Note: the PDK is modified. The flow below ran on ASAP7 with modified .lib files, in which the cells' delays, pin capacitances and power were randomly rescaled. The results are therefore not those of the original ASAP7. The other PDK files (.lef, .gds, wire RC) are unchanged.

## config.mk

```make
export PLATFORM = asap7
export DESIGN_NAME = risc_run_monitor
export DESIGN_NICKNAME = d
export VERILOG_FILES = /design/src/rtl/risc_mon_pkg.sv /design/src/rtl/risc_mon_trace_fifo.sv /design/src/rtl/risc_run_monitor.sv
export SDC_FILE = /design/constraint.sdc
export NUM_CORES = 1
export LEC_CHECK = 0
export ABC_AREA = 1
export BUFFER_PORTS_ARGS = -buffer_cell BUFx2_ASAP7_75t_R
export CORE_MARGIN = 1
export CORE_UTILIZATION = 60
export CORNER = TC
export CTS_CLUSTER_DIAMETER = 8
export CTS_CLUSTER_SIZE = 25
export DETAILED_ROUTE_END_ITERATION = 10
export GPL_ROUTABILITY_DRIVEN = 1
export PLACE_DENSITY = 0.9
export SYNTH_ARGS = -nofsm -noshare
export SYNTH_HDL_FRONTEND = slang
export SYNTH_SLANG_ARGS = --single-unit
export TC_NLDM_LIB_FILES = /design/modified/asap7sc7p5t_AO_RVT_TT_nldm_211120.lib /design/modified/asap7sc7p5t_INVBUF_RVT_TT_nldm_220122.lib /design/modified/asap7sc7p5t_OA_RVT_TT_nldm_211120.lib /design/modified/asap7sc7p5t_SIMPLE_RVT_TT_nldm_211120.lib /design/modified/asap7sc7p5t_SEQ_RVT_TT_nldm_220123.lib
```

## constraint.sdc

```tcl
# times in ps, capacitances in fF
create_clock -name CLK -period 1390 [get_ports CLK]
set_input_delay 278 -clock CLK [delete_from_list [all_inputs] [get_ports CLK]]
set_output_delay 278 -clock CLK [all_outputs]
set_load 1 [all_outputs]
```

## src/rtl/risc_mon_pkg.sv

```systemverilog
// Shared types and defaults for the KGP_RISC run controller / result monitor.
package risc_mon_pkg;

  typedef enum logic [1:0] {
    ST_HOLD = 2'd0,
    ST_RUN  = 2'd1,
    ST_DONE = 2'd2
  } mon_state_e;

  localparam int unsigned DEF_DATA_W      = 32;
  localparam int unsigned DEF_PC_W        = 32;
  localparam int unsigned DEF_RST_CYCLES  = 3;
  localparam int unsigned DEF_TIMEOUT     = 200;
  localparam int unsigned DEF_HALT_REPEAT = 8;
  localparam int unsigned DEF_TRACE_DEPTH = 16;

  function automatic int unsigned trace_entry_w(input int unsigned pc_w, input int unsigned data_w);
    return pc_w + data_w;
  endfunction

endpackage

```

## src/rtl/risc_mon_trace_fifo.sv

```systemverilog
// First-word-fall-through trace FIFO with occupancy count and sticky overflow.
module risc_mon_trace_fifo #(
  parameter int unsigned WIDTH = 64,
  parameter int unsigned DEPTH = 16
) (
  input  logic                     clk,
  input  logic                     rst,
  input  logic                     clr,
  input  logic                     wr_en,
  input  logic [WIDTH-1:0]         wr_data,
  input  logic                     rd_en,
  output logic [WIDTH-1:0]         rd_data,
  output logic                     empty,
  output logic [$clog2(DEPTH):0]   count,
  output logic                     overflow
);

  localparam int unsigned AW = $clog2(DEPTH);

  logic [WIDTH-1:0] mem [DEPTH];
  logic [AW-1:0]    wr_ptr_q, wr_ptr_d, rd_ptr_q, rd_ptr_d;
  logic [AW:0]      count_q, count_d;
  logic             overflow_q, overflow_d;
  logic             full, do_wr, do_rd;

  assign full  = (count_q == (AW+1)'(DEPTH));
  assign empty = (count_q == '0);

  // A pop frees a slot in the same edge, so a write while full still lands.
  assign do_rd = rd_en && !empty && !clr;
  assign do_wr = wr_en && (!full || do_rd) && !clr;

  always_comb begin
    wr_ptr_d   = wr_ptr_q;
    rd_ptr_d   = rd_ptr_q;
    count_d    = count_q;
    overflow_d = overflow_q;
    if (clr) begin
      wr_ptr_d   = '0;
      rd_ptr_d   = '0;
      count_d    = '0;
      overflow_d = 1'b0;
    end else begin
      if (do_wr) wr_ptr_d = wr_ptr_q + AW'(1);
      if (do_rd) rd_ptr_d = rd_ptr_q + AW'(1);
      count_d = count_q + (AW+1)'(do_wr) - (AW+1)'(do_rd);
      if (wr_en && !do_wr) overflow_d = 1'b1;
    end
  end

  always_ff @(posedge clk or posedge rst) begin
    if (rst) begin
      wr_ptr_q   <= '0;
      rd_ptr_q   <= '0;
      count_q    <= '0;
      overflow_q <= 1'b0;
    end else begin
      wr_ptr_q   <= wr_ptr_d;
      rd_ptr_q   <= rd_ptr_d;
      count_q    <= count_d;
      overflow_q <= overflow_d;
    end
  end

  always_ff @(posedge clk) begin
    if (do_wr) mem[wr_ptr_q] <= wr_data;
  end

  assign rd_data  = empty ? '0 : mem[rd_ptr_q];
  assign count    = count_q;
  assign overflow = overflow_q;

endmodule

```

## src/rtl/risc_run_monitor.sv

```systemverilog
// Run controller and result-change trace monitor for the KGP_RISC core.
// Optional result signature enabled by defining RISC_MON_SIGNATURE_EN.
module risc_run_monitor
  import risc_mon_pkg::*;
#(
  parameter int unsigned DATA_W      = DEF_DATA_W,
  parameter int unsigned PC_W        = DEF_PC_W,
  parameter int unsigned RST_CYCLES  = DEF_RST_CYCLES,
  parameter int unsigned TIMEOUT     = DEF_TIMEOUT,
  parameter int unsigned HALT_REPEAT = DEF_HALT_REPEAT,
  parameter int unsigned TRACE_DEPTH = DEF_TRACE_DEPTH
) (
  input  logic                                      CLK,
  input  logic                                      RST,
  input  logic                                      restart,
  output logic                                      core_rst,
  input  logic [DATA_W-1:0]                         res_in,
  input  logic [PC_W-1:0]                           pc_in,
  input  logic                                      trace_rd_en,
  output logic [trace_entry_w(PC_W, DATA_W)-1:0]    trace_rd_data,
  output logic                                      trace_empty,
  output logic [$clog2(TRACE_DEPTH):0]              trace_count,
  output logic                                      trace_overflow,
  output logic                                      run_done,
  output logic                                      halted,
  output logic                                      timed_out,
  output logic [31:0]                               cycle_count,
  output logic [DATA_W-1:0]                         signature
);

  localparam int unsigned HCW = $clog2(RST_CYCLES + 1);
  localparam int unsigned SCW = $clog2(HALT_REPEAT);

  mon_state_e        state_q, state_d;
  logic [HCW-1:0]    hold_cnt_q, hold_cnt_d;
  logic [31:0]       cycle_count_q, cycle_count_d;
  logic [SCW-1:0]    pc_stable_q, pc_stable_d;
  logic [DATA_W-1:0] prev_res_q;
  logic [PC_W-1:0]   prev_pc_q;
  logic              halted_q, halted_d, timed_out_q, timed_out_d;
  logic              trace_wr, pc_same;

  assign pc_same = (pc_in == prev_pc_q);

  always_comb begin
    state_d       = state_q;
    hold_cnt_d    = hold_cnt_q;
    cycle_count_d = cycle_count_q;
    pc_stable_d   = pc_stable_q;
    halted_d      = halted_q;
    timed_out_d   = timed_out_q;
    trace_wr      = 1'b0;
    if (restart) begin
      state_d       = ST_HOLD;
      hold_cnt_d    = '0;
      cycle_count_d = '0;
      pc_stable_d   = '0;
      halted_d      = 1'b0;
      timed_out_d   = 1'b0;
    end else begin
      case (state_q)
        ST_HOLD: begin
          if (hold_cnt_q == HCW'(RST_CYCLES - 1)) begin
            state_d    = ST_RUN;
            hold_cnt_d = '0;
          end else begin
            hold_cnt_d = hold_cnt_q + HCW'(1);
          end
        end
        ST_RUN: begin
          // cycle_count is still 0 only in the first RUN cycle of a run.
          trace_wr      = (cycle_count_q == '0) || (res_in != prev_res_q);
          cycle_count_d = (&cycle_count_q) ? cycle_count_q : cycle_count_q + 32'd1;
          pc_stable_d   = pc_same ? pc_stable_q + SCW'(1) : '0;
          if (pc_same && (pc_stable_q == SCW'(HALT_REPEAT - 2))) begin
            halted_d = 1'b1;
            state_d  = ST_DONE;
          end
          if (cycle_count_d == 32'(TIMEOUT)) begin
            timed_out_d = 1'b1;
            state_d     = ST_DONE;
          end
        end
        default: ;
      endcase
    end
  end

  always_ff @(posedge CLK or posedge RST) begin
    if (RST) begin
      state_q       <= ST_HOLD;
      hold_cnt_q    <= '0;
      cycle_count_q <= '0;
      pc_stable_q   <= '0;
      halted_q      <= 1'b0;
      timed_out_q   <= 1'b0;
      prev_res_q    <= '0;
      prev_pc_q     <= '0;
    end else begin
      state_q       <= state_d;
      hold_cnt_q    <= hold_cnt_d;
      cycle_count_q <= cycle_count_d;
      pc_stable_q   <= pc_stable_d;
      halted_q      <= halted_d;
      timed_out_q   <= timed_out_d;
      prev_res_q    <= res_in;
      prev_pc_q     <= pc_in;
    end
  end

`ifdef RISC_MON_SIGNATURE_EN
  logic [DATA_W-1:0] signature_q, signature_d;

  always_comb begin
    signature_d = signature_q;
    if (restart)
      signature_d = '0;
    else if (trace_wr)
      signature_d = {signature_q[DATA_W-2:0], signature_q[DATA_W-1]} ^ res_in;
  end

  always_ff @(posedge CLK or posedge RST) begin
    if (RST) signature_q <= '0;
    else     signature_q <= signature_d;
  end

  assign signature = signature_q;
`else
  assign signature = '0;
`endif

  risc_mon_trace_fifo #(
    .WIDTH (trace_entry_w(PC_W, DATA_W)),
    .DEPTH (TRACE_DEPTH)
  ) u_trace_fifo (
    .clk      (CLK),
    .rst      (RST),
    .clr      (restart),
    .wr_en    (trace_wr),
    .wr_data  ({pc_in, res_in}),
    .rd_en    (trace_rd_en),
    .rd_data  (trace_rd_data),
    .empty    (trace_empty),
    .count    (trace_count),
    .overflow (trace_overflow)
  );

  assign core_rst    = (state_q != ST_RUN);
  assign run_done    = (state_q == ST_DONE);
  assign halted      = halted_q;
  assign timed_out   = timed_out_q;
  assign cycle_count = cycle_count_q;

endmodule

```

## asap7_excerpts/config.mk

```make
# Excerpt of asap7/config.mk
# A value set with ?= is a default, which the design's own settings replace.
export DONT_USE_CELLS          = *x1p*_ASAP7* *xp*_ASAP7*
export DONT_USE_CELLS          += SDF* ICG*
export PLACE_DENSITY ?= 0.60
export MIN_ROUTING_LAYER       ?= M2
export MIN_CLK_ROUTING_LAYER   ?= M4
export MAX_ROUTING_LAYER       ?= M7
```

## asap7_excerpts/tech.lef

```lef
# Excerpt of asap7/lef/asap7_tech_1x_201209.lef
LAYER M2
  TYPE ROUTING ;
  DIRECTION HORIZONTAL ;
  WIDTH 0.018 ;
  PITCH 0.045 0.036 ;
END M2
LAYER M3
  TYPE ROUTING ;
  DIRECTION VERTICAL ;
  PITCH 0.036 ;
  WIDTH 0.018 ;
END M3
LAYER M4
  TYPE ROUTING ;
  DIRECTION HORIZONTAL ;
  PITCH 0.048 ;
  WIDTH 0.024 ;
END M4
LAYER M5
  TYPE ROUTING ;
  DIRECTION VERTICAL ;
  PITCH 0.048 ;
  WIDTH 0.024 ;
END M5
LAYER M6
  TYPE ROUTING ;
  DIRECTION HORIZONTAL ;
  PITCH 0.064 ;
  WIDTH 0.032 ;
END M6
LAYER M7
  TYPE ROUTING ;
  DIRECTION VERTICAL ;
  PITCH 0.064 ;
  WIDTH 0.032 ;
  TYPE ROUTING ;
  DIRECTION VERTICAL ;
END M7
# Excerpt of asap7/lef/asap7sc7p5t_28_R_1x_220121a.lef
SITE asap7sc7p5t
  CLASS CORE ;
  SIZE 0.054 BY 0.270 ;
END asap7sc7p5t
```

## asap7_excerpts/setRC.tcl

```tcl
# Excerpt of asap7/setRC.tcl
# Resistance in kohm and capacitance in fF, per um of wire. Final timing uses extracted values instead.
set_layer_rc -layer M2 -resistance 4.62311E-02 -capacitance 1.84542E-01
set_layer_rc -layer M3 -resistance 3.63251E-02 -capacitance 1.53955E-01
set_layer_rc -layer M4 -resistance 2.03083E-02 -capacitance 1.89434E-01
set_layer_rc -layer M5 -resistance 1.93005E-02 -capacitance 1.71593E-01
set_layer_rc -layer M6 -resistance 1.18619E-02 -capacitance 1.76146E-01
set_layer_rc -layer M7 -resistance 1.25311E-02 -capacitance 1.47030E-01
set_wire_rc -signal -resistance 3.23151E-02 -capacitance 1.73323E-01
set_wire_rc -clock -resistance 5.13971E-02 -capacitance 1.44549E-01
```

## asap7_excerpts/modified/cells.lib

```liberty
/* Modified .lib (not the original ASAP7 values) */
/* An excerpt, not the whole library; the values are the modified ones that the flow read. It holds,
   for a selection of cell families, the type with the most instances after synthesis of the first
   run. It also covers part of the worst setup path after synthesis of the first run. Some of that
   path's arcs have their delay table, with only the index points near the path's slews and loads.
   Of an arc's conditions, only those that set its delay on the path are kept. Further tables are
   examples, with their first few index points only. Units and nominal conditions, the same in each
   file, are given once. Other cells, attributes and tables are omitted. */
/* /design/modified/asap7sc7p5t_AO_RVT_TT_nldm_211120.lib (modified) */
library (asap7sc7p5t_AO_RVT_TT_nldm_211120) {
  delay_model : table_lookup;
  capacitive_load_unit (1,ff);
  leakage_power_unit : "1pW";
  time_unit : "1ps";
  voltage_unit : "1V";
  input_threshold_pct_fall : 50;
  input_threshold_pct_rise : 50;
  nom_voltage : 0.7;
  output_threshold_pct_fall : 50;
  output_threshold_pct_rise : 50;
  slew_lower_threshold_pct_fall : 10;
  slew_lower_threshold_pct_rise : 10;
  slew_upper_threshold_pct_fall : 90;
  slew_upper_threshold_pct_rise : 90;
  lu_table_template (delay_template_7x7_x1) {
    variable_1 : input_net_transition;
    variable_2 : total_output_net_capacitance;
  }
  cell (AO21x1_ASAP7_75t_R) {
    area : 0.08748;
    leakage_power () {
      value : 72.7998;
    }
    pin (Y) {
      direction : output;
      function : "(A1 * A2) + (B)";
      max_capacitance : 46.08;
      timing () {
        related_pin : "A1";
        timing_sense : positive_unate;
        timing_type : combinational;
        cell_rise (delay_template_7x7_x1) {
          index_1 ("5, 10");
          index_2 ("0.72, 1.44, 2.88");
          values ( \
            "27.767, 33.217, 43.1201", \
            "29.6121, 35.0594, 44.9534" \
          );
        }
      }
    }
    pin (A1) {
      direction : input;
      capacitance : 0.739513;
    }
    pin (A2) {
      direction : input;
      capacitance : 0.758127;
    }
    pin (B) {
      direction : input;
      capacitance : 0.75908;
    }
  }
}
/* /design/modified/asap7sc7p5t_INVBUF_RVT_TT_nldm_220122.lib (modified) */
library (asap7sc7p5t_INVBUF_RVT_TT_nldm_211120) {
  lu_table_template (delay_template_7x7_x1) {
    variable_1 : input_net_transition;
    variable_2 : total_output_net_capacitance;
  }
  cell (BUFx2_ASAP7_75t_R) {
    area : 0.0729;
    leakage_power () {
      value : 79.1271;
    }
    pin (Y) {
      direction : output;
      function : "A";
      max_capacitance : 92.16;
      timing () {
        related_pin : "A";
        timing_sense : positive_unate;
        timing_type : combinational;
        cell_rise (delay_template_7x7_x1) {
          index_1 ("5, 10, 20, 40");
          index_2 ("2.88, 5.76, 11.52");
          values ( \
            "23.9788, 31.0536, 44.5979", \
            "26.0013, 33.2057, 46.6694", \
            "29.8525, 36.8961, 50.3567", \
            "36.3168, 43.4338, 56.952" \
          );
        }
      }
    }
    pin (A) {
      direction : input;
      capacitance : 0.544965;
    }
  }
  cell (INVx1_ASAP7_75t_R) {
    area : 0.04374;
    leakage_power () {
      value : 29.1605;
    }
    pin (Y) {
      direction : output;
      function : "!A";
      max_capacitance : 46.08;
      timing () {
        related_pin : "A";
        timing_sense : negative_unate;
        timing_type : combinational;
        cell_rise (delay_template_7x7_x1) {
          index_1 ("5, 10, 20, 40, 80");
          index_2 ("0.72, 1.44, 2.88");
          values ( \
            "8.49579, 12.1047, 19.1579", \
            "10.7002, 14.2876, 21.2949", \
            "14.2596, 18.7804, 26.0325", \
            "19.2986, 25.4593, 34.7304", \
            "25.9331, 34.5917, 47.6511" \
          );
        }
      }
    }
    pin (A) {
      direction : input;
      capacitance : 0.787309;
    }
  }
}
/* /design/modified/asap7sc7p5t_OA_RVT_TT_nldm_211120.lib (modified) */
library (asap7sc7p5t_OA_RVT_TT_nldm_211120) {
  lu_table_template (delay_template_7x7_x1) {
    variable_1 : input_net_transition;
    variable_2 : total_output_net_capacitance;
  }
  power_lut_template (power_template_7x7_x1) {
    variable_1 : input_transition_time;
    variable_2 : total_output_net_capacitance;
  }
  cell (OA21x2_ASAP7_75t_R) {
    area : 0.10206;
    leakage_power () {
      value : 149.37;
    }
    pin (Y) {
      direction : output;
      function : "(A1 * B) + (A2 * B)";
      max_capacitance : 92.16;
      timing () {
        related_pin : "A2";
        timing_sense : positive_unate;
        timing_type : combinational;
        cell_rise (delay_template_7x7_x1) {
          index_1 ("20, 40, 80");
          index_2 ("1.44, 2.88");
          values ( \
            "47.6548, 54.6989", \
            "57.87, 65.0106", \
            "71.2916, 78.4865" \
          );
        }
      }
      internal_power () {
        related_pin : "B";
        when : "(!A1 * A2)";
        rise_power (power_template_7x7_x1) {
          index_1 ("5, 10");
          index_2 ("1.44, 2.88");
          values ( \
            "0.205958, 0.215911", \
            "0.201568, 0.21122" \
          );
        }
      }
    }
    pin (A1) {
      direction : input;
      capacitance : 0.499216;
    }
    pin (A2) {
      direction : input;
      capacitance : 0.526402;
    }
    pin (B) {
      direction : input;
      capacitance : 0.515389;
    }
  }
}
/* /design/modified/asap7sc7p5t_SIMPLE_RVT_TT_nldm_211120.lib (modified) */
library (asap7sc7p5t_SIMPLE_RVT_TT_nldm_211120) {
  lu_table_template (delay_template_7x7_x1) {
    variable_1 : input_net_transition;
    variable_2 : total_output_net_capacitance;
  }
  power_lut_template (power_template_7x7_x1) {
    variable_1 : input_transition_time;
    variable_2 : total_output_net_capacitance;
  }
  cell (AND3x1_ASAP7_75t_R) {
    area : 0.08748;
    leakage_power () {
      value : 60.456;
    }
    pin (Y) {
      direction : output;
      function : "(A * B * C)";
      max_capacitance : 46.08;
      timing () {
        related_pin : "A";
        timing_sense : positive_unate;
        timing_type : combinational;
        cell_rise (delay_template_7x7_x1) {
          index_1 ("5, 10, 20");
          index_2 ("0.72, 1.44, 2.88");
          values ( \
            "39.8638, 46.7478, 58.5206", \
            "42.2222, 49.1922, 60.8299", \
            "47.4385, 54.2082, 65.9604" \
          );
        }
      }
    }
    pin (A) {
      direction : input;
      capacitance : 0.713604;
    }
    pin (B) {
      direction : input;
      capacitance : 0.669148;
    }
    pin (C) {
      direction : input;
      capacitance : 0.668271;
    }
  }
  cell (FAx1_ASAP7_75t_R) {
    area : 0.20412;
    leakage_power () {
      value : 165.507;
    }
    pin (CON) {
      direction : output;
      function : "(!A * !B) + (!A * !CI) + (!B * !CI)";
      max_capacitance : 46.08;
      timing () {
        related_pin : "B";
        timing_sense : negative_unate;
        timing_type : combinational;
        when : "(A * !CI)";
        cell_fall (delay_template_7x7_x1) {
          index_1 ("20, 40");
          index_2 ("0.72, 1.44");
          values ( \
            "31.3219, 37.9084", \
            "39.9983, 47.5093" \
          );
        }
      }
    }
    pin (SN) {
      direction : output;
      function : "(A * B * !CI) + (A * !B * CI) + (!A * B * CI) + (!A * !B * !CI)";
      max_capacitance : 46.08;
    }
    pin (A) {
      direction : input;
      capacitance : 1.80869;
    }
    pin (B) {
      direction : input;
      capacitance : 1.97674;
    }
    pin (CI) {
      direction : input;
      capacitance : 1.47952;
    }
  }
  cell (NAND2x1_ASAP7_75t_R) {
    area : 0.08748;
    leakage_power () {
      value : 62.9525;
    }
    pin (Y) {
      direction : output;
      function : "(!A) + (!B)";
      max_capacitance : 46.08;
      timing () {
        related_pin : "A";
        timing_sense : negative_unate;
        timing_type : combinational;
        cell_rise (delay_template_7x7_x1) {
          index_1 ("5, 10, 20");
          index_2 ("0.72, 1.44");
          values ( \
            "14.0091, 18.0108", \
            "16.3249, 20.4579", \
            "21.2634, 25.3186" \
          );
        }
      }
    }
    pin (A) {
      direction : input;
      capacitance : 1.01989;
    }
    pin (B) {
      direction : input;
      capacitance : 1.02004;
    }
  }
  cell (NOR2x1_ASAP7_75t_R) {
    area : 0.08748;
    leakage_power () {
      value : 69.7534;
    }
    pin (Y) {
      direction : output;
      function : "(!A * !B)";
      max_capacitance : 46.08;
      timing () {
        related_pin : "A";
        timing_sense : negative_unate;
        timing_type : combinational;
        cell_fall (delay_template_7x7_x1) {
          index_1 ("10, 20, 40, 80");
          index_2 ("0.72, 1.44");
          values ( \
            "11.8417, 14.6327", \
            "15.4369, 18.5623", \
            "20.4634, 24.8486", \
            "27.6696, 33.2316" \
          );
        }
      }
      internal_power () {
        related_pin : "B";
        rise_power (power_template_7x7_x1) {
          index_1 ("5, 10");
          index_2 ("0.72, 1.44, 2.88");
          values ( \
            "0.2258, 0.230225, 0.233405", \
            "0.218641, 0.225451, 0.22734" \
          );
        }
      }
    }
    pin (A) {
      direction : input;
      capacitance : 1.04141;
    }
    pin (B) {
      direction : input;
      capacitance : 1.05787;
    }
  }
  cell (OR3x1_ASAP7_75t_R) {
    area : 0.08748;
    leakage_power () {
      value : 68.1627;
    }
    pin (Y) {
      direction : output;
      function : "(A) + (B) + (C)";
      max_capacitance : 46.08;
    }
    pin (A) {
      direction : input;
      capacitance : 0.585594;
    }
    pin (B) {
      direction : input;
      capacitance : 0.547531;
    }
    pin (C) {
      direction : input;
      capacitance : 0.547815;
    }
  }
  cell (OR4x1_ASAP7_75t_R) {
    area : 0.10206;
    pin (Y) {
      direction : output;
      function : "(A) + (B) + (C) + (D)";
      max_capacitance : 46.08;
      timing () {
        related_pin : "D";
        timing_sense : positive_unate;
        timing_type : combinational;
        cell_fall (delay_template_7x7_x1) {
          index_1 ("5, 10, 20");
          index_2 ("0.72, 1.44");
          values ( \
            "39.2412, 43.5969", \
            "40.3225, 44.6648", \
            "42.3174, 46.6821" \
          );
        }
      }
    }
    pin (A) {
      direction : input;
      capacitance : 0.590213;
    }
    pin (B) {
      direction : input;
      capacitance : 0.546336;
    }
    pin (C) {
      direction : input;
      capacitance : 0.542299;
    }
    pin (D) {
      direction : input;
      capacitance : 0.56156;
    }
  }
  cell (TIEHIx1_ASAP7_75t_R) {
    area : 0.04374;
    leakage_power () {
      value : 0.868065;
    }
    pin (H) {
      direction : output;
      function : "1";
    }
  }
  cell (XNOR2x2_ASAP7_75t_R) {
    area : 0.16038;
    leakage_power () {
      value : 144.288;
    }
    pin (Y) {
      direction : output;
      function : "(A * B) + (!A * !B)";
      max_capacitance : 92.16;
      timing () {
        related_pin : "B";
        timing_sense : negative_unate;
        timing_type : combinational;
        when : "!A";
        cell_fall (delay_template_7x7_x1) {
          index_1 ("40, 80");
          index_2 ("1.44, 2.88, 5.76");
          values ( \
            "59.0265, 64.1225, 72.43", \
            "66.9075, 71.9667, 80.2487" \
          );
        }
      }
    }
    pin (A) {
      direction : input;
      capacitance : 0.933749;
    }
    pin (B) {
      direction : input;
      capacitance : 0.902734;
    }
  }
}
/* /design/modified/asap7sc7p5t_SEQ_RVT_TT_nldm_220123.lib (modified) */
library (asap7sc7p5t_SEQ_RVT_TT_nldm_220123) {
  lu_table_template (delay_template_7x7) {
    variable_1 : input_net_transition;
    variable_2 : total_output_net_capacitance;
  }
  power_lut_template (passive_power_template_7x1) {
    variable_1 : input_transition_time;
  }
  cell (DFFHQNx1_ASAP7_75t_R) {
    area : 0.2916;
    leakage_power () {
      value : 197.574;
    }
    pin (QN) {
      direction : output;
      function : "IQN";
      max_capacitance : 46.08;
      timing () {
        related_pin : "CLK";
        timing_sense : non_unate;
        timing_type : rising_edge;
        cell_rise (delay_template_7x7) {
          index_1 ("5, 10, 20");
          index_2 ("0.72, 1.44, 2.88");
          values ( \
            "54.3873, 60.0399, 69.2461", \
            "56.3891, 62.0481, 71.2562", \
            "60.1687, 65.8293, 75.0365" \
          );
        }
      }
    }
    pin (CLK) {
      direction : input;
      capacitance : 0.455747;
      internal_power () {
        when : "(!D * !QN)";
        fall_power (passive_power_template_7x1) {
          index_1 ("5, 10, 20");
          values ( \
            "0.688604, 0.684486, 0.677407" \
          );
        }
      }
    }
    pin (D) {
      direction : input;
      capacitance : 0.536469;
    }
    ff (IQN,IQNN) {
      clocked_on : "CLK";
      next_state : "!D";
    }
  }
}
```

(results with the modified .lib)
# Use of the excerpt's cells after synthesis of the first run
# lib_cell count total_area_um2
set synth_cell_usage {}
lappend synth_cell_usage {NOR2x1 2019 176.622}
lappend synth_cell_usage {INVx1 1169 51.132}
lappend synth_cell_usage {DFFHQNx1 1024 298.598}
lappend synth_cell_usage {OA21x2 676 68.993}
lappend synth_cell_usage {BUFx2 644 46.948}
lappend synth_cell_usage {AO21x1 539 47.152}
lappend synth_cell_usage {NAND2x1 182 15.921}
lappend synth_cell_usage {OR3x1 113 9.885}
lappend synth_cell_usage {OR4x1 94 9.594}
lappend synth_cell_usage {AND3x1 57 4.986}
lappend synth_cell_usage {XNOR2x2 54 8.661}
lappend synth_cell_usage {FAx1 1 0.204}
lappend synth_cell_usage {TIEHIx1 1 0.044}
lappend synth_cell_usage {{types not in the excerpt (27)} 1465 245.352}
lappend synth_cell_usage {{all cells} 8038 984.092}

# Worst setup path after synthesis of the first run, arc by arc
# Ideal clock, no wire load.
dict set report synth_launch {
  path_kind {input to register}
  input_arrival_ps 278.0
}
# lib_cell pins edge_in_out input_slew_ps load_cap_fF arc_delay_ps out_arrival_ps
set synth_arcs {}
lappend synth_arcs {BUFx2 {A -> Y} {rise -> rise} 0.0 8.71 35.9 313.9}
lappend synth_arcs {XNOR2x2 {B -> Y} {rise -> fall} 48.7 0.56 57.6 371.5}
lappend synth_arcs {OR4x1 {D -> Y} {fall -> fall} 13.1 0.46 39.4 410.9}
lappend synth_arcs {OR5x1 {C -> Y} {fall -> fall} 13.1 1.95 55.5 466.4}
lappend synth_arcs {NOR3x1 {A -> Y} {fall -> rise} 26.9 0.59 15.0 481.4}
lappend synth_arcs {OR3x1 {A -> Y} {rise -> rise} 20.0 2.40 26.5 508.0}
lappend synth_arcs {BUFx3 {A -> Y} {rise -> rise} 26.0 6.00 33.8 541.8}
lappend synth_arcs {BUFx2 {A -> Y} {rise -> rise} 25.7 6.36 40.1 581.9}
lappend synth_arcs {NOR2x1 {B -> Y} {rise -> fall} 37.0 1.83 23.3 605.2}
lappend synth_arcs {INVx1 {A -> Y} {fall -> rise} 24.4 1.98 23.1 628.3}
lappend synth_arcs {FAx1 {B -> CON} {rise -> fall} 28.5 1.29 40.5 668.8}
lappend synth_arcs {INVx1 {A -> Y} {fall -> rise} 50.6 2.02 32.0 700.8}
lappend synth_arcs {NOR2x1 {A -> Y} {rise -> fall} 37.3 0.79 20.2 721.0}
lappend synth_arcs {INVx1 {A -> Y} {fall -> rise} 19.8 1.30 17.8 738.8}
lappend synth_arcs {OR3x1 {A -> Y} {rise -> rise} 20.5 0.52 18.3 757.1}
lappend synth_arcs {OA21x2 {B -> Y} {rise -> rise} 9.9 1.81 45.3 802.4}
lappend synth_arcs {OA21x2 {A2 -> Y} {rise -> rise} 29.0 0.54 47.8 850.2}
dict set report synth_path_end {
  t_arrival_ps 850.2
  t_required_ps 1358.6
  setup_slack_ps 508.4
}

(results with the modified .lib)
==> results of run 1 <==
## final timing paths
kind | from | to | slack (ps) | cells past startpoint
setup / recovery | u_trace_fifo.rd_ptr_q[1] | trace_rd_data[30] | 220 | 9
hold / removal | u_trace_fifo.mem[10][33] | u_trace_fifo.mem[10][33] | 80 | 3
setup reg to reg | state_q[1] | u_trace_fifo.mem[6][17] | 459 | 12
hold reg to reg | u_trace_fifo.mem[10][33] | u_trace_fifo.mem[10][33] | 80 | 3
max in group asynchronous | RST | prev_res_q[23] | 1033 | 3
min in group asynchronous | RST | cycle_count[12] | 176 | 2
## power groups by stage
stage	clock [uW]	sequential, uW	combinational (uW)
detailed placement	0	1560	1680
floorplan	0	1550	1450
finish	690	1510	1710
CTS	686	1520	1690
global placement	0	1550	1670
global route	715	1520	1770
## worst max-delay path, stage by stage (launching register included)
cell and delay (ps):
DFFASRHQNx1 87, BUFx3 67, BUFx6f 106, BUFx3 131, OA21x2 84, OA21x2 50
OAI21x1 27, AOI21x1 41, OA21x2 75, BUFx2 32
## placed cells by master (no fill, tap or decap), types with 56 or more instances in the layout
master / netlist / final
AND3x1: 57 / 57
AO21x1: 539 / 539
AOI21x1: 85 / 85
BUFx16f: 0 / 61
BUFx2: 644 / 177
BUFx3: 73 / 62
BUFx6f: 3 / 56
DFFASRHQNx1: 119 / 119
DFFHQNx1: 1024 / 1024
INVx1: 1169 / 1165
NAND2x1: 182 / 179
NOR2x1: 2019 / 2019
NOR3x1: 980 / 980
OA21x2: 676 / 676
OAI21x1: 67 / 67
OR3x1: 113 / 113
OR4x1: 94 / 94
TIEHIx1: 1 / 119
## cell families after synthesis
family | share of synthesized area (%)
flip-flops | 34.9
buffers and inverters | 10.8
AND/OR/NAND/NOR | 38.7
AO/OA/AOI/OAI | 14.2
XOR/XNOR | 1.32
other | 0.00889
adder cells (fa/ha/maj) | 0.0207
## area by class of cell
cell class                 instances  share of cell area, %
sequential                      1143                   34.2
clock buffer                      83                   2.29
inverter                        1173                   5.13
tie                              151                  0.657
clock inverter                    44                  0.912
tap                              373                   1.08
timing repair buffer             292                   2.61
multi-input combinational       4994                   53.1
## through the flow
step / area [um2] / instances / utilization (%)
global route: 1010 / 8253 / 61.8
finish: 1010 / 8253 / 61.8
floorplan: 991 / 8187 / -
detailed placement: 974 / 8126 / 59.8
CTS: 1010 / 8253 / 61.8
global placement: 974 / 8126 / 59.8
## cells in the mapped netlist, types with 2 or more instances
cell         number  area (um2)
NOR3x1          980         157
AND3x1           57        4.99
XOR2x2           24        3.85
NAND3x1           4       0.642
AOI22x1           2       0.292
OR4x1            94        9.59
NOR2x2           23        3.35
BUFx3            73        6.39
OR2x2             2       0.175
OA21x2          676        69.0
AO32x1            3       0.350
BUFx2           644        46.9
OR5x1            11        1.28
AO22x1           28        3.67
AO21x1          539        47.2
DFFASRHQNx1     119        45.1
NAND2x1         182        15.9
BUFx5             3       0.350
OAI22x1          11        1.60
XOR2x1            3       0.525
INVx3             2       0.146
AOI21x1          85        9.91
XNOR2x2          54        8.66
AND4x1            2       0.204
INVx1          1169        51.1
DFFHQNx1       1024         299
BUFx6f            3       0.437
NOR2x1         2019         177
OR3x1           113        9.89
NAND2x2           3       0.437
AND2x2           10       0.875
OAI21x1          67        7.81
INVx2             2       0.117
## registers in the layout, indices dropped and copies added (netlist names)
signal                 cells
hold_cnt_q                 2
pc_stable_q                3
u_trace_fifo.wr_ptr_q      4
cycle_count               32
u_trace_fifo.mem        1024
u_trace_fifo.count         5
u_trace_fifo.rd_ptr_q      4
prev_pc_q                 32
state_q                    2
prev_res_q                32
halted                     1
timed_out                  1
u_trace_fifo.overflow      1
## metal layers
metal / up-vias / global-route usage [%]
M1: 24500 / -
M4: 406 / 3.82
M7: - / 0
M6: 2 / 0
M3: 5335 / 30.8
M2: 35600 / 32.6
M5: 4 / 2.53
==> results.toml, run 1 <==
[outcome]
outcome = "completed"

[sta]
slew_violations = 0
tightestPinTransition_ps = 319
skew_ps = 20.1
setup-tns-final_ps = 0
rsz0062_at_grt = "no"
max_freq_mhz = 855
max_slew_margin_pct = 0.323
holdWs_ps = 80.0
period_minus_slack_ps = 1170
min_period_over_period_pct = 84.2
setup_viol = 0
final.setup.worst_slack_ps = 220
hold_viol = 0

[clock_network]
hold_buffers = 0
cts_buffer_depth = 3
clkSinkCount = 1143
cts_tree = "done"
h-tree-depth = 3
root_buffer = "BUFx8"
cts_post_setup_buffers_inserted = 0
cts_resized = 0
insertion_delay_ps = 136
clk_pin_slew_ps = 22
numCtsBuffers = 70

[power]
internal_power_uw = 2450
p_seq_share_pct = 38.7
leakage_uw = 0.571
power_per_cell_area_nw_per_um2 = 3890
p_sw_share_pct = 37.4
irDropWorstVdd_mv = 2.35
p_total_uw = 3910
power_frac_clock_pct = 17.7
combinationalPowerShare_pct = 43.6
switchingPower_uw = 1460

[drt]
postRouteAntennaNets = 0
drt_wl_total_um = 22000
drc = 0
firstDrtPassIters = 4
drtIter0Drc = 1314
top_layer = "M7"
detail_route.wl_per_cell_um = 2.67
vias_per_cell = 7.98
dr_wl_m4_um = 3590
m3WireLength_um = 11100
vias = 65900
m2Wirelength_um = 6810

[critical_path]
arrival_ps = 892
critical_path_required_ps = 1112
critPathCaptureType = "primary output"
crit_fanout = 102
critical_path.startpoint_type = "flop"
path_class = "reg2out"

[synthesis]
async_flop_share_pct = 10.4
synth.avg_cell_area_um2 = 0.122
ys_types = 40
synth_seq_cells = 1143
synthCells = 8038
yosys_most_used_dff = "DFFHQNx1"
syn_area_um2 = 984
yosysWarnings = 1
seq_area_frac_synth_pct = 34.9

[grt]
grt_pass1_vias = 60900
gr-total-overflow = 0
grt_usage_pct = 14.4
grt_max_degree = 117
grt_pass1_wl_um = 33300

[layout]
n_antenna_cell = 0
drive_gt1_share_pct = 15.5
syn2layout_area_growth_pct = 2.21
fill_cells = 7026
regArea_um2 = 344
nets = 7894
multiInputGateArea_um2 = 534

[die]
initial_core_util_pct = 60.5
core_um2 = 1630
num_io_pins = 207
die_area_um2 = 1810
num_rows = 149
die_h_um = 42.5
die_x_um = 42.5

[place]
io_buffers = 174
dp_slack_ps = 306
place_congestion = 0.577
dp_hpwl_um = 12800

[run]
maxCapViolCount = 0

[hold_path]
hold_path_class = "reg2reg"
No activity file was read; power rests on OpenSTA's default activity.
==> run 2: changes to the inputs <==
Settings changed: CORE_UTILIZATION 60 to 57.
Clock period 1390 ps to 951 ps, I/O delays scaled along.
(results with the modified .lib)
==> run 2 against run 1 <==
  * The flow now finishes with violations (max-slew violations)
  * Hold slack got worse by 0.29 ps
  * Register-to-register slack got worse by 310 ps
  * Global-route usage shrank 0.52 points
  * Clock skew is 2.7 ps lower
  * Count of clock-buffer cells in the layout is 9 higher
  * Sequential share of layout area fell by 0.30 points
  * Core utilization is 2.6 points lower
  * Flip-flop and latch count unchanged
  * Combinational power grew 48%
  * Largest cell class unchanged
==> results.toml, run 2 (synthesized netlist as in run 1, its figures left out) <==
[layout]
top_register = "u_trace_fifo.mem"
multiInputGateArea_um2 = 534
nets = 7958
layout_commonest_cell = "NOR2x1"
fill_cells = 7317
largest_reg_flops = 1024
drive_gt1_share_pct = 16.2
n_antenna_cell = 0
most-common-layout-cells = "NOR2x1 (2,019), INVx1 (1,164), DFFHQNx1 (1,024)"
syn2layout_area_growth_pct = 3.10
regArea_um2 = 344

[power]
switchingPower_uw = 2160
p_total_uw = 5780
p_sw_share_pct = 37.4
combinationalPowerShare_pct = 43.7
irDropWorstVdd_mv = 4.45
leakage_uw = 0.582
p_seq_share_pct = 38.3
power_frac_clock_pct = 17.9
internal_power_uw = 3620
power_per_cell_area_nw_per_um2 = 5700

[critical_path]
path_class = "reg2out"
critical_path_required_ps = 761
arrival_ps = 742
critPathCaptureType = "primary output"
crit_fanout = 92
r2r-start = "u_trace_fifo.count[1]"
startpoint = "u_trace_fifo.rd_ptr_q[0]"
critical_path.startpoint_type = "flop"

[sta]
hold_viol = 0
max_slew_margin_pct = -4.82
max_freq_mhz = 1070
period_minus_slack_ps = 932
skew_ps = 17.5
tightestPinTransition_ps = 335
slew_violations = 14
setup_viol = 0
setup-tns-final_ps = 0
rsz0062_at_grt = "no"
min_period_over_period_pct = 98.0

[clock_network]
numCtsBuffers = 71
cts_tree = "done"
clk_pin_slew_ps = 20
clkSinkCount = 1143
cts_buffer_depth = 3
insertion_delay_ps = 134
cts_resized = 0
cts_post_setup_buffers_inserted = 0
hold_buffers = 0
h-tree-depth = 3
root_buffer = "BUFx8"

[drt]
drt_wl_total_um = 22500
m3WireLength_um = 11400
vias = 66800
vias_per_cell = 8.02
postRouteAntennaNets = 0
firstDrtPassIters = 4
drc = 0
m2Wirelength_um = 6870
dr_wl_m4_um = 3640
drtIter0Drc = 1263
detail_route.wl_per_cell_um = 2.70

[grt]
grt_pass1_wl_um = 33800
grt_use_m3_pct = 30.1
gr-total-overflow = 0
grt_pass1_vias = 61800
grt_usage_pct = 13.8
grt_most_used_layer = "M2"
grt_max_degree = 139
use_m4_pct = 3.03
m2_usage_pct = 31.6

[outcome]
failed_checks = "max-slew violations"
outcome = "complete, but fails checks"

[run]
maxCapViolCount = 0

[die]
core_um2 = 1710
die_x_um = 43.6
num_rows = 153
num_io_pins = 207
initial_core_util_pct = 57.4
die_h_um = 43.6
die_area_um2 = 1900

[place]
dp_hpwl_um = 13100
place_congestion = 0.575
io_buffers = 174

[hold_path]
hold_path_class = "reg2reg"
hp-start = "u_trace_fifo.mem[4][54]"
==> run 2: changes by cell type in the layout (fill, tap and decap cells not counted), sizes merged <==
cell | before | now
BUF | 375 | 447
CKINVDC | 21 | 17
INV | 1196 | 1192
==> run 2: power groups by stage <==
| stage | registers (uW) | logic, uW | clock network [uW] |
|---|---|---|---|
| floorplan | 2260 | 2130 | 0 |
| global placement | 2270 | 2470 | 0 |
| detailed placement | 2270 | 2490 | 0 |
| CTS | 2220 | 2510 | 1030 |
| global route | 2220 | 2620 | 1070 |
| finish | 2210 | 2530 | 1040 |
==> run 2: routing by layer <==
metal	vias to the layer above	part of all wire [%]
M7	-	0
M6	0	0.018
M1	24600	-
M5	6	2.3
M2	36100	31
M4	446	16
M3	5621	51
==> run 2: area by class of cell <==
type	count	area share (%)
multi-input cells	4994	52.7
inverters	1173	5.09
repair buffers	355	3.38
clock inverters	36	0.750
well taps	383	1.10
flip-flops and latches	1143	33.9
tie cells	151	0.651
clock buffers	92	2.48
==> run 2: worst paths after layout <==
check	to	slack, ps	cells after the start
setup / recovery	trace_rd_data[57]	19	8
hold / removal	u_trace_fifo.mem[4][54]	80	3
max in group asynchronous	prev_res_q[29]	674	3
setup reg to reg	u_trace_fifo.count[4]	150	19
min in group asynchronous	cycle_count[8]	93	2
hold reg to reg	u_trace_fifo.mem[4][54]	80	3
==> run 2: critical path: stages, from the launching register on <==
cell         delay [ps]
DFFASRHQNx1          92
BUFx6f               53
BUFx6f               55
OA21x2              112
OA21x2               48
OAI21x1              37
AOI21x1              31
OA21x2               75
BUFx2                32
==> run 2: through the flow <==
| step | util, % | cell area [um2] | instances | setup WS [ps] | hold slack (ps) |
|---|---|---|---|---|---|
| 5_1_grt | 59.2 | 1010 | 8327 | 6.79 | 82.4 |
| 2_1_floorplan | - | 991 | 8187 | 157 | 78.1 |
| 3_5_place_dp | 57.3 | 982 | 8199 | 140 | 79.5 |
| 4_1_cts | 59.2 | 1010 | 8327 | 34.1 | 80.2 |
| 3_3_place_gp | 57.3 | 982 | 8199 | 146 | 79.5 |
| 6_report | 59.2 | 1010 | 8327 | 19.2 | 79.7 |
==> run 3: changes to the inputs <==
Settings changed: BUFFER_PORTS_ARGS -buffer_cell BUFx2_ASAP7_75t_R to -buffer_cell BUFx4_ASAP7_75t_R, CORE_UTILIZATION 57 to 58, CTS_BUF_LIST set to BUFx8_ASAP7_75t_R, PLACE_DENSITY 0.9 to 0.91, SETUP_SLACK_MARGIN set to 20.0.
(results with the modified .lib)
==> run 3 against run 2 <==
  * The run still ends with max-slew violations unresolved
  * Register-to-register slack improved by 3 ps
  * Hold slack worse by 0.40 ps
  * Via count down 0.31%
  * Cell count decreased by 0.54%
  * Flip-flop and latch count unchanged
  * Non-clock buffer count is 23 lower
  * Total power shrank 5.4%
  * Final area is 1.0% lower
  * Clock power decreased by 35%
  * Critical endpoint is now trace_rd_data[25]
==> results.toml, run 3 (synthesized netlist as in run 1, its figures left out) <==
[layout]
top_register = "u_trace_fifo.mem"
largest_reg_flops = 1024
nets = 7924
drive_gt1_share_pct = 15.6
multiInputGateArea_um2 = 534
layout_commonest_cell = "NOR2x1"
most-common-layout-cells = "NOR2x1 (2,019), INVx1 (1,175), DFFHQNx1 (1,024)"
post-route-util_pct = 59.5
regArea_um2 = 344
fill_cells = 7238
syn2layout_area_growth_pct = 2.05
n_antenna_cell = 0

[power]
switchingPower_uw = 2050
p_seq_share_pct = 40.4
p_total_uw = 5460
p_sw_share_pct = 37.5
leakage_uw = 0.580
power_frac_clock_pct = 12.4
combinationalPowerShare_pct = 47.2
power_per_cell_area_nw_per_um2 = 5440
internal_power_uw = 3410
irDropWorstVdd_mv = 3.65

[sta]
slew_violations = 20
tightestPinTransition_ps = 349
setup_viol = 0
max_freq_mhz = 1070
final.setup.worst_slack_ps = 16.2
hold_viol = 0
max_slew_margin_pct = -9.10
skew_ps = 13.9
rsz0062_at_grt = "yes"
setup-tns-final_ps = 0
period_minus_slack_ps = 935
min_period_over_period_pct = 98.3

[clock_network]
insertion_delay_ps = 128
cts_tree = "done"
clkSinkCount = 1143
root_buffer = "BUFx8"
cts_buffer_depth = 3
numCtsBuffers = 59
hold_buffers = 0
clk_pin_slew_ps = 31
h-tree-depth = 2

[critical_path]
critPathCaptureType = "primary output"
reg2reg_to = "u_trace_fifo.count[4]"
crit_path_frequent_cell = "OA21x2"
worst-path-buf-inv = 4
critical_path.startpoint_type = "flop"
r2r_setup_slack_ps = 153
critPathMaxStageDelay_ps = 122
worstPathCellList = "BUFx3 -> BUFx3 -> BUFx6f -> OA21x2 -> OA21x2 -> OAI21x1 -> AOI21x1 -> OA21x2 -> BUFx4"
crit_fanout = 74
critical_path_required_ps = 761
crit_slowest_cell = "OA21x2"
crit_family = "compound AO/OA/AOI/OAI gates"
r2r-start = "u_trace_fifo.count[2]"
rr_worst_depth = 19
arrival_ps = 745
path_class = "reg2out"
crit_cells = 9

[drt]
dr_wl_m4_um = 3680
detail_route.wl_per_cell_um = 2.67
vias = 66600
drc = 0
vias_per_cell = 8.04
drt_wl_total_um = 22100
postRouteAntennaNets = 0
firstDrtPassIters = 4
m2Wirelength_um = 6690
drtIter0Drc = 1175
m3WireLength_um = 11200

[outcome]
outcome = "complete, but fails checks"
failed_checks = "max-slew violations"

[hold_path]
holdPathStages = 3
hp-start = "u_trace_fifo.mem[1][54]"
hold_path_class = "reg2reg"
min_to = "u_trace_fifo.mem[1][54]"

[die]
num_rows = 152
die_x_um = 43.2
die_area_um2 = 1870
num_io_pins = 207
die_h_um = 43.2
core_um2 = 1690
initial_core_util_pct = 58.3

[grt]
gr-total-overflow = 0
grt_pass1_vias = 61200
grt_usage_pct = 13.8
grt_use_m3_pct = 30.0
grt_pass1_wl_um = 33200
grt_most_used_layer = "M2"
m2_usage_pct = 31.9
use_m4_pct = 2.96
grt_max_degree = 227

[place]
dp_hpwl_um = 12800
io_buffers = 174
place_congestion = 0.566
dp_slack_ps = 118

[run]
maxCapViolCount = 0
-- run 3: per-stage QoR --
step,hold WS [ps],area [um2],instances
final,79.3,1000,8282
after global routing,80.4,1000,8282
after CTS,79.7,1000,8278
after detailed placement,79.6,987,8167
after global placement,79.4,987,8167
after floorplan,78.1,991,8187
-- run 3: how the worst max path moves through the flow --
stage                                  endpoint  slack, ps                      from
after global routing          trace_rd_data[62]         16  u_trace_fifo.rd_ptr_q[1]
after floorplan           u_trace_fifo.count[4]        157                 res_in[2]
after global placement    u_trace_fifo.count[4]        123                res_in[20]
after CTS                     trace_rd_data[62]         27  u_trace_fifo.rd_ptr_q[1]
after detailed placement  u_trace_fifo.count[4]        118                res_in[20]
final                         trace_rd_data[25]         16  u_trace_fifo.rd_ptr_q[0]
-- run 3: final cells by class --
type                    instances  area share (%)
multi-input cells            4994            53.2
flip-flops and latches       1143            34.2
inverters                    1173            5.14
repair buffers                332            4.09
clock buffers                  67            1.17
well taps                     381            1.11
tie cells                     151           0.658
clock inverters                40           0.393
repair inverters                1         0.00581
-- run 3: metal layers --
layer	vias up	part of all wire, %
M6	0	0.045
M3	5530	51
M2	36000	30
M4	439	17
M7	-	0
M5	11	2.4
M1	24600	-
-- run 3: power by group through the flow --
stage / registers, uW / logic, uW / clock network [uW]
4_1_cts: 2210 / 2550 / 669
5_1_grt: 2220 / 2680 / 707
2_1_floorplan: 2260 / 2130 / 0
3_3_place_gp: 2270 / 2510 / 0
3_5_place_dp: 2280 / 2540 / 0
6_report: 2210 / 2580 / 678
-- run 3: what timing repair did --
item                       CTS  global route
setup buffers                3             0
cloned                       1             1
resized for setup            1             1
setup endpoints to repair   20            12
pin swaps                    0             9
-- run 3: worst register-to-register path: cells and delay by family, from the launching register on --
| family | cells | stage delay, ps |
|---|---|---|
| AO/OA/AOI/OAI | 3 | 114 |
| adder cells (fa/ha/maj) | 1 | 48 |
| buffers and inverters | 5 | 184 |
| flip-flops | 1 | 98 |
| AND/OR/NAND/NOR | 10 | 350 |
